===== config.mk =====
export PLATFORM = ihp-sg13g2
export DESIGN_NAME = data_mem_block_reader_flat
export DESIGN_NICKNAME = d
export VERILOG_FILES = /design/src/rtl/data_mem_block_reader_pkg.sv /design/src/rtl/data_mem_block_reader_if.sv /design/src/rtl/data_mem_rd_skid_fifo.sv /design/src/rtl/data_mem_block_reader.sv /design/src/flat_wrapper.sv
export SDC_FILE = /design/constraint.sdc
export NUM_CORES = 1
export LEC_CHECK = 0
export BUFFER_PORTS_ARGS = -buffer_cell sg13g2_buf_4
export CORE_MARGIN = 20
export CORE_UTILIZATION = 36
export DETAILED_ROUTE_END_ITERATION = 7
export PLACE_DENSITY = 0.62
export RECOVER_POWER = 25
export SYNTH_ARGS = -nofsm -noshare
export SYNTH_HDL_FRONTEND = slang
export SYNTH_SLANG_ARGS = --single-unit
export TNS_END_PERCENT = 20

===== constraint.sdc =====
create_clock -name clk -period 2.4 [get_ports clk]
set_clock_uncertainty 0.05 [all_clocks]
set_input_delay 0.48 -clock clk [delete_from_list [all_inputs] [get_ports clk]]
set_output_delay 0.48 -clock clk [all_outputs]
set_load 0.05 [all_outputs]

===== src/rtl/data_mem_block_reader_pkg.sv =====
`default_nettype none
// ============================================================================
// Module      : data_mem_block_reader_pkg
// Description : Shared constants and FSM state type for the data-memory
//               block reader and the memory wrapper it sits in front of.
// Revision    : 1.0 - initial release
// ============================================================================
package data_mem_block_reader_pkg;

    localparam int MEM_DATA_W = 32;
    localparam int MEM_ADDR_W = 9;
    localparam int MEM_DEPTH  = 342;
    localparam int MEM_LEN_W  = 10;

    typedef enum logic [1:0] {
        ST_IDLE  = 2'd0,
        ST_RUN   = 2'd1,
        ST_DRAIN = 2'd2
    } state_e;

endpackage
`default_nettype wire


===== src/rtl/data_mem_block_reader_if.sv =====
`default_nettype none
// ============================================================================
// Module      : data_mem_block_reader_if
// Description : Avalon-MM read port toward the data memory plus the
//               valid/ready output stream of the block reader.
// Revision    : 1.0 - initial release
// ============================================================================
interface data_mem_block_reader_if
    import data_mem_block_reader_pkg::*;
#(
    parameter int DATA_W = MEM_DATA_W,
    parameter int ADDR_W = MEM_ADDR_W
) ();

    logic [ADDR_W-1:0] mem_address;
    logic              mem_chipselect;
    logic              mem_clken;
    logic              mem_write;
    logic [3:0]        mem_byteenable;
    logic [DATA_W-1:0] mem_writedata;
    logic [DATA_W-1:0] mem_readdata;

    logic [DATA_W-1:0] out_data;
    logic              out_valid;
    logic              out_last;
    logic              out_ready;

    modport master (
        output mem_address, mem_chipselect, mem_clken, mem_write,
        output mem_byteenable, mem_writedata,
        input  mem_readdata,
        output out_data, out_valid, out_last,
        input  out_ready
    );

    modport slave (
        input  mem_address, mem_chipselect, mem_clken, mem_write,
        input  mem_byteenable, mem_writedata,
        output mem_readdata,
        input  out_data, out_valid, out_last,
        output out_ready
    );

endinterface
`default_nettype wire


===== src/rtl/data_mem_rd_skid_fifo.sv =====
`default_nettype none
// ============================================================================
// Module      : data_mem_rd_skid_fifo
// Description : 2-entry valid/ready buffer; an incoming word falls straight
//               through to the head when the buffer is empty.
// Revision    : 1.0 - initial release
// ============================================================================
module data_mem_rd_skid_fifo #(
    parameter int DATA_W = 32
) (
    input  wire               clk,
    input  wire               rst_n,
    input  wire               in_valid,
    input  wire  [DATA_W-1:0] in_data,
    output logic              out_valid,
    output logic [DATA_W-1:0] out_data,
    input  wire               out_ready,
    output logic [1:0]        count
);

    logic [DATA_W-1:0] entry_q [2];
    logic [DATA_W-1:0] entry_d [2];
    logic              rd_ptr_q, rd_ptr_d;
    logic [1:0]        count_q, count_d;
    logic              wr_ptr;
    logic              store;
    logic              pop_buf;

    always_comb begin
        entry_d   = entry_q;
        out_valid = (count_q != 2'd0) || in_valid;
        out_data  = (count_q != 2'd0) ? entry_q[rd_ptr_q] : in_data;
        // Tail slot; with two words stored this is the head slot being freed.
        wr_ptr    = rd_ptr_q ^ count_q[0];
        store     = in_valid && ((count_q != 2'd0) || !out_ready);
        pop_buf   = out_ready && (count_q != 2'd0);
        if (store) begin
            entry_d[wr_ptr] = in_data;
        end
        rd_ptr_d  = rd_ptr_q ^ pop_buf;
        count_d   = count_q + {1'b0, store} - {1'b0, pop_buf};
    end

    always_ff @(posedge clk or negedge rst_n) begin
        if (!rst_n) begin
            entry_q[0] <= '0;
            entry_q[1] <= '0;
            rd_ptr_q   <= 1'b0;
            count_q    <= 2'd0;
        end else begin
            entry_q    <= entry_d;
            rd_ptr_q   <= rd_ptr_d;
            count_q    <= count_d;
        end
    end

    assign count = count_q;

endmodule
`default_nettype wire


===== src/rtl/data_mem_block_reader.sv =====
`default_nettype none
// ============================================================================
// Module      : data_mem_block_reader
// Description : Streams a contiguous block of the on-chip data memory out on a
//               valid/ready interface, keeping at most two words ahead of the sink.
// Revision    : 1.0 - initial release
// ============================================================================
module data_mem_block_reader
    import data_mem_block_reader_pkg::*;
#(
    parameter int DATA_W = MEM_DATA_W,
    parameter int ADDR_W = MEM_ADDR_W,
    parameter int DEPTH  = MEM_DEPTH,
    parameter int LEN_W  = MEM_LEN_W
) (
    input  wire               clk,
    input  wire               reset_n,
    input  wire               start,
    input  wire  [ADDR_W-1:0] base_addr,
    input  wire  [LEN_W-1:0]  length,
    output logic              busy,
    output logic              done,
    output logic              error,
    data_mem_block_reader_if.master bus
);

    localparam int               EXT_W     = LEN_W + 1 - ADDR_W;
    localparam logic [LEN_W:0]   DEPTH_EXT = (LEN_W + 1)'(DEPTH);

    state_e            state_q, state_d;
    logic [ADDR_W-1:0] addr_q, addr_d;
    logic [LEN_W-1:0]  issue_rem_q, issue_rem_d;
    logic [LEN_W-1:0]  recv_rem_q, recv_rem_d;
    logic              inflight_q, inflight_d;
    logic              zero_done_q, zero_done_d;
    logic              error_q, error_d;

    logic [1:0]        fifo_count;
    logic              fifo_valid;
    logic [DATA_W-1:0] fifo_data;
    logic [1:0]        occupancy;
    logic [LEN_W:0]    end_addr;
    logic              start_ok;
    logic              xfer;
    logic              issue;
    logic              last_xfer;

    always_comb begin
        state_d     = state_q;
        addr_d      = addr_q;
        issue_rem_d = issue_rem_q;
        recv_rem_d  = recv_rem_q;
        error_d     = 1'b0;
        zero_done_d = 1'b0;

        end_addr  = {{EXT_W{1'b0}}, base_addr} + {1'b0, length};
        start_ok  = start && (state_q == ST_IDLE) && !zero_done_q;
        xfer      = fifo_valid && bus.out_ready;
        last_xfer = (state_q != ST_IDLE) && xfer && (recv_rem_q == LEN_W'(1));
        occupancy = fifo_count + {1'b0, inflight_q};
        // A full pipeline may still issue when the sink frees a slot this cycle.
        issue     = (state_q == ST_RUN) && (issue_rem_q != '0) &&
                    ((occupancy < 2'd2) || ((occupancy == 2'd2) && xfer));
        inflight_d = issue;

        case (state_q)
            ST_IDLE: begin
                if (start_ok) begin
                    if (end_addr > DEPTH_EXT) begin
                        error_d = 1'b1;
                    end else if (length == '0) begin
                        zero_done_d = 1'b1;
                    end else begin
                        state_d     = ST_RUN;
                        addr_d      = base_addr;
                        issue_rem_d = length;
                        recv_rem_d  = length;
                    end
                end
            end
            ST_RUN: begin
                if (issue) begin
                    issue_rem_d = issue_rem_q - LEN_W'(1);
                    // Address is held on the final word so it never passes DEPTH-1.
                    if (issue_rem_q == LEN_W'(1)) begin
                        state_d = ST_DRAIN;
                    end else begin
                        addr_d = addr_q + ADDR_W'(1);
                    end
                end
            end
            ST_DRAIN: begin
            end
            default: begin
                state_d = ST_IDLE;
            end
        endcase

        if ((state_q != ST_IDLE) && xfer) begin
            recv_rem_d = recv_rem_q - LEN_W'(1);
            if (recv_rem_q == LEN_W'(1)) begin
                state_d = ST_IDLE;
            end
        end
    end

    always_ff @(posedge clk or negedge reset_n) begin
        if (!reset_n) begin
            state_q     <= ST_IDLE;
            addr_q      <= '0;
            issue_rem_q <= '0;
            recv_rem_q  <= '0;
            inflight_q  <= 1'b0;
            zero_done_q <= 1'b0;
            error_q     <= 1'b0;
        end else begin
            state_q     <= state_d;
            addr_q      <= addr_d;
            issue_rem_q <= issue_rem_d;
            recv_rem_q  <= recv_rem_d;
            inflight_q  <= inflight_d;
            zero_done_q <= zero_done_d;
            error_q     <= error_d;
        end
    end

    data_mem_rd_skid_fifo #(
        .DATA_W (DATA_W)
    ) u_fifo (
        .clk       (clk),
        .rst_n     (reset_n),
        .in_valid  (inflight_q),
        .in_data   (bus.mem_readdata),
        .out_valid (fifo_valid),
        .out_data  (fifo_data),
        .out_ready (bus.out_ready),
        .count     (fifo_count)
    );

    assign bus.mem_address    = addr_q;
    assign bus.mem_chipselect = issue;
    assign bus.mem_clken      = 1'b1;
    assign bus.mem_write      = 1'b0;
    assign bus.mem_byteenable = 4'hF;
    assign bus.mem_writedata  = '0;

    assign bus.out_data  = fifo_data;
    assign bus.out_valid = fifo_valid;
    assign bus.out_last  = fifo_valid && (recv_rem_q == LEN_W'(1));

    assign busy  = (state_q != ST_IDLE) || zero_done_q;
    assign done  = last_xfer || zero_done_q;
    assign error = error_q;

endmodule
`default_nettype wire


===== src/flat_wrapper.sv =====
// flat-port wrapper written by rule: the top's interface ports become plain ports
module data_mem_block_reader_flat import data_mem_block_reader_pkg::*;
#(
    parameter int DATA_W = MEM_DATA_W,
    parameter int ADDR_W = MEM_ADDR_W,
    parameter int DEPTH  = MEM_DEPTH,
    parameter int LEN_W  = MEM_LEN_W
)
  (clk, reset_n, start, base_addr, length, busy, done, error, bus_mem_address, bus_mem_chipselect, bus_mem_clken, bus_mem_write, bus_mem_byteenable, bus_mem_writedata, bus_mem_readdata, bus_out_data, bus_out_valid, bus_out_last, bus_out_ready);
  data_mem_block_reader_if #(.DATA_W(DATA_W), .ADDR_W(ADDR_W)) bus_i ();
  input  wire clk;
  input  wire reset_n;
  input  wire start;
  input  wire  [ADDR_W-1:0] base_addr;
  input  wire  [LEN_W-1:0] length;
  output logic busy;
  output logic done;
  output logic error;
  output wire logic [$bits(bus_i.mem_address)-1:0] bus_mem_address;
  output wire logic [$bits(bus_i.mem_chipselect)-1:0] bus_mem_chipselect;
  output wire logic [$bits(bus_i.mem_clken)-1:0] bus_mem_clken;
  output wire logic [$bits(bus_i.mem_write)-1:0] bus_mem_write;
  output wire logic [$bits(bus_i.mem_byteenable)-1:0] bus_mem_byteenable;
  output wire logic [$bits(bus_i.mem_writedata)-1:0] bus_mem_writedata;
  input wire logic [$bits(bus_i.mem_readdata)-1:0] bus_mem_readdata;
  output wire logic [$bits(bus_i.out_data)-1:0] bus_out_data;
  output wire logic [$bits(bus_i.out_valid)-1:0] bus_out_valid;
  output wire logic [$bits(bus_i.out_last)-1:0] bus_out_last;
  input wire logic [$bits(bus_i.out_ready)-1:0] bus_out_ready;
  assign bus_mem_address = bus_i.mem_address;
  assign bus_mem_chipselect = bus_i.mem_chipselect;
  assign bus_mem_clken = bus_i.mem_clken;
  assign bus_mem_write = bus_i.mem_write;
  assign bus_mem_byteenable = bus_i.mem_byteenable;
  assign bus_mem_writedata = bus_i.mem_writedata;
  assign bus_i.mem_readdata = bus_mem_readdata;
  assign bus_out_data = bus_i.out_data;
  assign bus_out_valid = bus_i.out_valid;
  assign bus_out_last = bus_i.out_last;
  assign bus_i.out_ready = bus_out_ready;
  data_mem_block_reader #(.DATA_W(DATA_W), .ADDR_W(ADDR_W), .DEPTH(DEPTH), .LEN_W(LEN_W)) u_core (.clk(clk), .reset_n(reset_n), .start(start), .base_addr(base_addr), .length(length), .busy(busy), .done(done), .error(error), .bus(bus_i));
endmodule

==> results.md, run 1 <==
- CP max stage cell: nor2_1
- Slew Viols, Final: 0
- Slew headroom: 87.1%
- P&R area growth vs syn: 19.8%
- Final Cell Area: approximately 13000 µm²
- Remaining DRCs: 0
- Synthesized area: 10800 µm²
- Setup violators final: 0
- # port buffers: 101
- Max-fanout violation count: 1
- WP data required: 1.87 ns
- Max-cap check violation count: 0
- Crit path launch type: flop
- Crit-path leading delay family: buffers and inverters
- Area contributors post-synth: dfrbpq_1, mux2_1, o21ai_1
- DIE HEIGHT: 213 µm
- N_diodes: 0
- FMAX: 488 MHz
- WP buf/inv: 4
- RSZ-0062 raised after global routing: no
- Longest Clk Path Bufs: 2
- Worst-skew pair later-pin latency: about 0.3 ns
- Post-CTS sizing: 0
- P_leak: 1110 nW
- Routed wire length: 21.6 mm
- Simple-gate portion of the synthesized area: 18.5%
- Cell taking the most area after synthesis: dfrbpq_1
- Die ar.: between 40000 and 50000 µm²
- Initial antenna violation count: 0
- First-pass GRT wire length: 33.9 mm
- Reg2Reg Setup Slack: 0.60 ns
- Peak per-stage delay on the critical path: 0.27 ns
- XOR/XNOR share of the synthesized area: less than 1%
- Outcome: finished with violations
- Initial Util: 36.8%
- Critical Path Sink Type: output pin
- Worst-margin pin slew: 0.324 ns
- Max H-tree Level: 4
- Post-detail-place hpwl: 17.4 mm
- Routability Congestion: 0.518
- Average cell area after synthesis: 16.1 µm²
- Hold Violations, Final: 0
- Core region area: 29500 µm²
- Total CTS buffers: 17
- DR vias/cell: 5.90
- Yosys top cell area share: 45.7%
- Setup bufs post-CTS: 0
- Post-DRT Antenna Nets: 0
- Mux cell area share after synthesis: 12.1%
- Clk root buf: buf_8
- Period utilization: 85.4%
- DIE WIDTH: 213 µm
- Vias in the first global route: 5219
- Violation count after the first detailed-route iteration: 238
- Power density over cell area: 333 nW/µm²
- WL per Instance: ~27 µm
- Clk sinks: 101
- Largest net degree at the start of global routing: 17
- # nets final: 858
- Number of hold buffers added after cts: 0
- DRT Pass-1 Iters: 4
- Post-synth top flop: dfrbpq_1
- DP Area: 12200 µm²
- Fillers: 1781
- Largest family of logic cells by synthesized area: simple AND/OR/NAND/NOR gates
- Complex-gate fraction of the synthesized area: 14.4%
- Crit-path cells: nor2_1 > buf_1 > buf_2 > buf_2 > nand2_1 > o21ai_1 > buf_4
- VDD IR max: ~4100 µV
- CP arrival: 1.52 ns
- Clock tree from TritonCTS: done
- Synth Warn #: 1
- Overall Global Routing Usage: 6.48%
- Max Fanout on Critical Path: 8
- Setup tns final: 0 ns
- Violated checks: max-fanout violations
- Register area share after synthesis: 45.7%
- Fraction of final layout cells sized beyond drive strength 1: 16.0%
- Clk slew on worst S/H paths: 0.03 ns
- Placement Rows: 45
- Vias: 4788
- Cell variety after synth: 36
- GRT Residual Overflow: 0
- Hold crit path type: flop to flop
- Most frequent CP cell: buf_2
- CP Class: flop to output pin
- Post-route minimum period: approximately 2.0 ns
- Io pins: 140
- Gate Count Post-Synth: 674
- Num tapcells: 0
- Seq cells post-synth: a little over 100
-- path summary, 6_finish.rpt --
| kind | from | endpoint | cells past startpoint |
|---|---|---|---|
| setup reg to reg | u_core.issue_rem_q[0]$_DFFE_PN0P_ | u_core.issue_rem_q[9]$_DFFE_PN0P_ | 10 |
| hold reg to reg | u_core.issue_rem_q[9]$_DFFE_PN0P_ | u_core.issue_rem_q[9]$_DFFE_PN0P_ | 1 |
| hold / removal | u_core.issue_rem_q[9]$_DFFE_PN0P_ | u_core.issue_rem_q[9]$_DFFE_PN0P_ | 1 |
| max in group asynchronous | reset_n | u_core.u_fifo.entry_q[17]$_DFFE_PN0P_ | 4 |
| min in group asynchronous | reset_n | u_core.bus.mem_address[5]$_DFFE_PN0P_ | 1 |
| setup / recovery | u_core.u_fifo.count[1]$_DFF_PN0_ | bus_out_data[3] | 7 |
-- cells in the mapped netlist, types with 2 or more instances --
master	n
nor3_1	13
nor3_2	2
nand2_1	57
nand3b_1	14
buf_16	3
a21oi_1	63
and3_1	7
nor2_1	38
nand2b_1	10
mux2_1	72
dfrbpq_1	101
buf_1	75
nor4_2	2
buf_2	5
a221oi_1	7
or3_1	2
o21ai_1	78
nor4_1	7
nor2b_1	35
inv_1	20
a21o_1	3
buf_8	4
or2_1	5
a22oi_1	12
and2_1	16
xnor2_1	3
nand3_1	11
-- cell type report --
type	count	area, µm²	area share, %
inverters	20	109	0.838
tie cells	38	276	2.12
clock inverters	11	59.9	0.461
flip-flops and latches	101	4950	38.1
clock buffers	17	749	5.77
multi-input cells	463	4930	38.0
repair buffers	162	1910	14.7
-- placed cells by master (no fill, tap or decap), types with 31 or more instances in the layout --
cell type / n
o21ai_1: 78
nor2_1: 38
inv_1: 31
a21oi_1: 63
buf_1: 55
dfrbpq_1: 101
buf_4: 100
tielo: 33
nand2_1: 57
nor2b_1: 35
mux2_1: 72
-- cells by family after synthesis --
family	Yosys count
compound gates	164
xor+xnor	4
buf+inv	108
flops	101
mux	72
other cells	2
simple gates	223
-- through the flow --
stage,hold slack [ns],worst slack (ns),total power (W),instances,util [%]
after floorplan,0.216,0.472,0.00267,710,-
after global placement,0.234,0.169,0.00283,784,41.4
after detailed placement,0.234,0.120,0.00283,784,41.4
after CTS,0.242,0.244,0.00437,812,44.1
after global routing,0.257,0.110,0.00448,812,44.1
final,0.240,0.351,0.00433,812,44.1
-- worst reg2reg max path, stage by stage, from the launching register on --
cell and delay [ns]:
dfrbpq_1 0.22, nor3_2 0.22, nand3b_1 0.24, nor3_1 0.13, or3_1 0.16, nand2_1 0.09, and3_1 0.11, a21oi_2 0.14
buf_1 0.16, nand2b_1 0.09, and2_1 0.08
-- power breakdown --
part           switching [W]  internal [W]  total, W
registers          0.0000258       0.00232   0.00235
logic               0.000296      0.000166  0.000462
clock network       0.000507       0.00101   0.00152
-- flip-flops by register name, summed over array words and instances (netlist names), 2 cells and up --
register / count
u_core.u_fifo.entry_q: 64
u_core.state_q: 2
u_core.issue_rem_q: 10
u_core.u_fifo.count: 2
u_core.recv_rem_q: 10
u_core.bus.mem_address: 9
-- per-layer routing --
layer | global-route usage [%] | wire length [µm] | vias up
Metal4 | 0.0392 | 340 | 2
Metal3 | 11.3 | 10200 | 55
Metal5 | 0 | 9 | -
Metal1 | - | - | 2594
Metal2 | 15.0 | 11100 | 2137
No activity file was read; power rests on OpenSTA's default activity.
==> run 2, diff against run 1 <==
--- a/config.mk
+++ b/config.mk
@@ -5,12 +5,14 @@
 export SDC_FILE = /design/constraint.sdc
 export NUM_CORES = 1
 export LEC_CHECK = 0
+export ABC_AREA = 1
 export BUFFER_PORTS_ARGS = -buffer_cell sg13g2_buf_4
-export CORE_MARGIN = 20
+export CORE_MARGIN = 24
 export CORE_UTILIZATION = 36
 export DETAILED_ROUTE_END_ITERATION = 7
 export PLACE_DENSITY = 0.62
 export RECOVER_POWER = 25
+export SKIP_LAST_GASP = 1
 export SYNTH_ARGS = -nofsm -noshare
 export SYNTH_HDL_FRONTEND = slang
 export SYNTH_SLANG_ARGS = --single-unit
==> results.md, run 2 <==
- Crit-path leading delay family: buffers and inverters
- Worst-margin pin slew: 0.344 ns
- Clock tree from TritonCTS: done
- P&R area growth vs syn: 23.6%
- Vias in the first global route: 5540
- Synthesized area: 10400 µm²
- Synth Warn #: 1
- N_diodes: 0
- CP max stage cell: nor2_1
- Final WS setup: about 0.16 ns
- Most common cell after layout, fill and taps aside: nand2_1
- Remaining DRCs: 0
- GRT Residual Overflow: 0
- Hold Violations, Final: 0
- Power density over cell area: 718 nW/µm²
- DRT Pass-1 Iters: 4
- Max-fanout violation count: 1
- VDD IR max: 26700 µV
- Violation count after the first detailed-route iteration: 264
- Io pins: 140
- CP Class: flop to output pin
- DR vias/cell: 5.69
- Biggest regs: u_core.u_fifo.entry_q (64), u_core.issue_rem_q (10), u_core.recv_rem_q (10)
- Max H-tree Level: 4
- Area contributors post-synth: dfrbpq_1, nand2_1, o21ai_1
- Placement Rows: 44
- Cell variety after synth: 32
- Most frequent CP cell: buf_1
- # port buffers: 101
- Overall Global Routing Usage: 6.34%
- Cell taking the most area after synthesis: dfrbpq_1
- Yosys top cell area share: 47.5%
- Power Total: 0.00926 W
- Final Cell Area: 12900 µm²
- DP Area: approximately 12000 µm²
- Most instantiated cells after synthesis: nand2_1, o21ai_1, dfrbpq_1, inv_1, buf_1
- Post-synth top flop: dfrbpq_1
- Largest net degree at the start of global routing: 17
- Peak per-stage delay on the critical path: 0.30 ns
- Slew headroom: 86.3%
- Post-detail-place hpwl: 18.3 mm
- Register area share after synthesis: 47.5%
- Seq cells post-synth: ~100
- DIE HEIGHT: 218 µm
- WL per Instance: 24.6 µm
- Post-DRT Antenna Nets: 0
- Core region area: 28300 µm²
- Setup violators final: 0
- Clk slew on worst S/H paths: 0.03 ns
- Die ar.: 47600 µm²
- Max reg flops: 64
- CP arrival: 1.71 ns
- Clk root buf: buf_8
- Clk sinks: 101
- Worst-skew pair later-pin latency: between 0.2 and 0.3 ns
- Violated checks: max-fanout violations
- FMAX: 446 MHz
- Fraction of final layout cells sized beyond drive strength 1: 16.8%
- First-pass GRT wire length: ~35 mm
- Total CTS buffers: 17
- Outcome: finished with violations
- Slew Viols, Final: 0
- WP buf/inv: 4
- Crit path launch type: flop
- Vias: roughly 5200
- Period utilization: between 90 and 100%
- P_leak: 1030 nW
- Initial Util: 36.9%
- Hold crit path type: flop to flop
- Post-route minimum period: 2.24 ns
- Final hold slack: 0.237 ns
- Routed wire length: 22.5 mm
- DIE WIDTH: 218 µm
- WP data required: 1.87 ns
- # nets final: 960
- Crit-path cells: nor2_1 > buf_1 > buf_1 > buf_1 > a21oi_1 > a22oi_1 > buf_4
- Max-cap check violation count: 0
- Num tapcells: 0
- Biggest register: u_core.u_fifo.entry_q
- RSZ-0062 raised after global routing: yes
- Routability Congestion: 0.553
- Gate Count Post-Synth: 752
- Critical Path Sink Type: output pin
- Setup WS pre-CTS: 0.329 ns
- Initial antenna violation count: 0
- Max Fanout on Critical Path: 8
- Most frequent cells in the layout: nand2_1, o21ai_1, dfrbpq_1
- Average cell area after synthesis: between 10 and 15 µm²
- Longest Clk Path Bufs: 2
- Count leader, synth: nand2_1
==> run 2: through the flow <==
stage / TNS (ns) / cells / util (%)
global placement: 0 / 886 / 42.8
global route: -0.149 / 914 / 45.6
CTS: 0 / 914 / 45.6
detailed placement: 0 / 886 / 42.8
finish: 0 / 914 / 45.6
floorplan: 0 / 788 / -
==> run 2: worst paths after layout <==
kind	startpoint	end	slack, ns	cells after the start
worst max-delay path	u_core.u_fifo.count[0]$_DFF_PN0_	bus_out_data[28]	0.16	7
min in group asynchronous	reset_n	u_core.bus.mem_address[8]$_DFFE_PN0P_	0.51	1
max in group asynchronous	reset_n	u_core.u_fifo.entry_q[10]$_DFFE_PN0P_	1.12	4
worst min-delay path	u_core.u_fifo.entry_q[4]$_DFFE_PN0P_	u_core.u_fifo.entry_q[4]$_DFFE_PN0P_	0.24	2
worst min register to register	u_core.u_fifo.entry_q[4]$_DFFE_PN0P_	u_core.u_fifo.entry_q[4]$_DFFE_PN0P_	0.24	2
worst max register to register	u_core.u_fifo.count[0]$_DFF_PN0_	u_core.recv_rem_q[7]$_DFFE_PN0P_	0.53	10
==> run 2: what timing repair did <==
| action | 4_1_cts | 5_1_grt |
|---|---|---|
| setup buffers | 0 | 0 |
| hold buffers | 0 | 0 |
| endpoints found under the setup margin | 0 | 5 |
| resized for setup | 0 | 1 |
==> run 2: where the power goes <==
part           switching (W)  internal, W
clock               0.000502      0.00101
sequential          0.000337      0.00341
combinational        0.00260      0.00139
==> run 2: area by class of cell <==
type | count | area, µm²
fill | 1740 | 15400
sequential | 101 | 4950
multi-input combinational | 497 | 4440
timing repair buffer | 177 | 2020
clock buffer | 17 | 749
inverter | 73 | 401
tie | 38 | 276
clock inverter | 11 | 59.9
==> run 2: worst min-delay path, stage by stage, from the launching register on <==
cell      delay (ns)
dfrbpq_1        0.18
nand2_1         0.04
o21ai_1         0.04
==> run 2: per-layer routing <==
metal | global-route usage (%) | routed length (µm) | up-vias
Metal4 | 0.00919 | 189 | 0
Metal1 | - | - | 2805
Metal2 | 13.9 | 11000 | 2345
Metal5 | 0 | 0 | -
Metal3 | 11.6 | 11300 | 47
==> run 2: kinds of logic after synthesis <==
logic type	Yosys count	share of synthesized area [%]
compound gates	188	17.1
xor+xnor	15	2.09
buf+inv	152	9.90
flops	101	47.5
other cells	2	0.139
simple gates	294	23.3
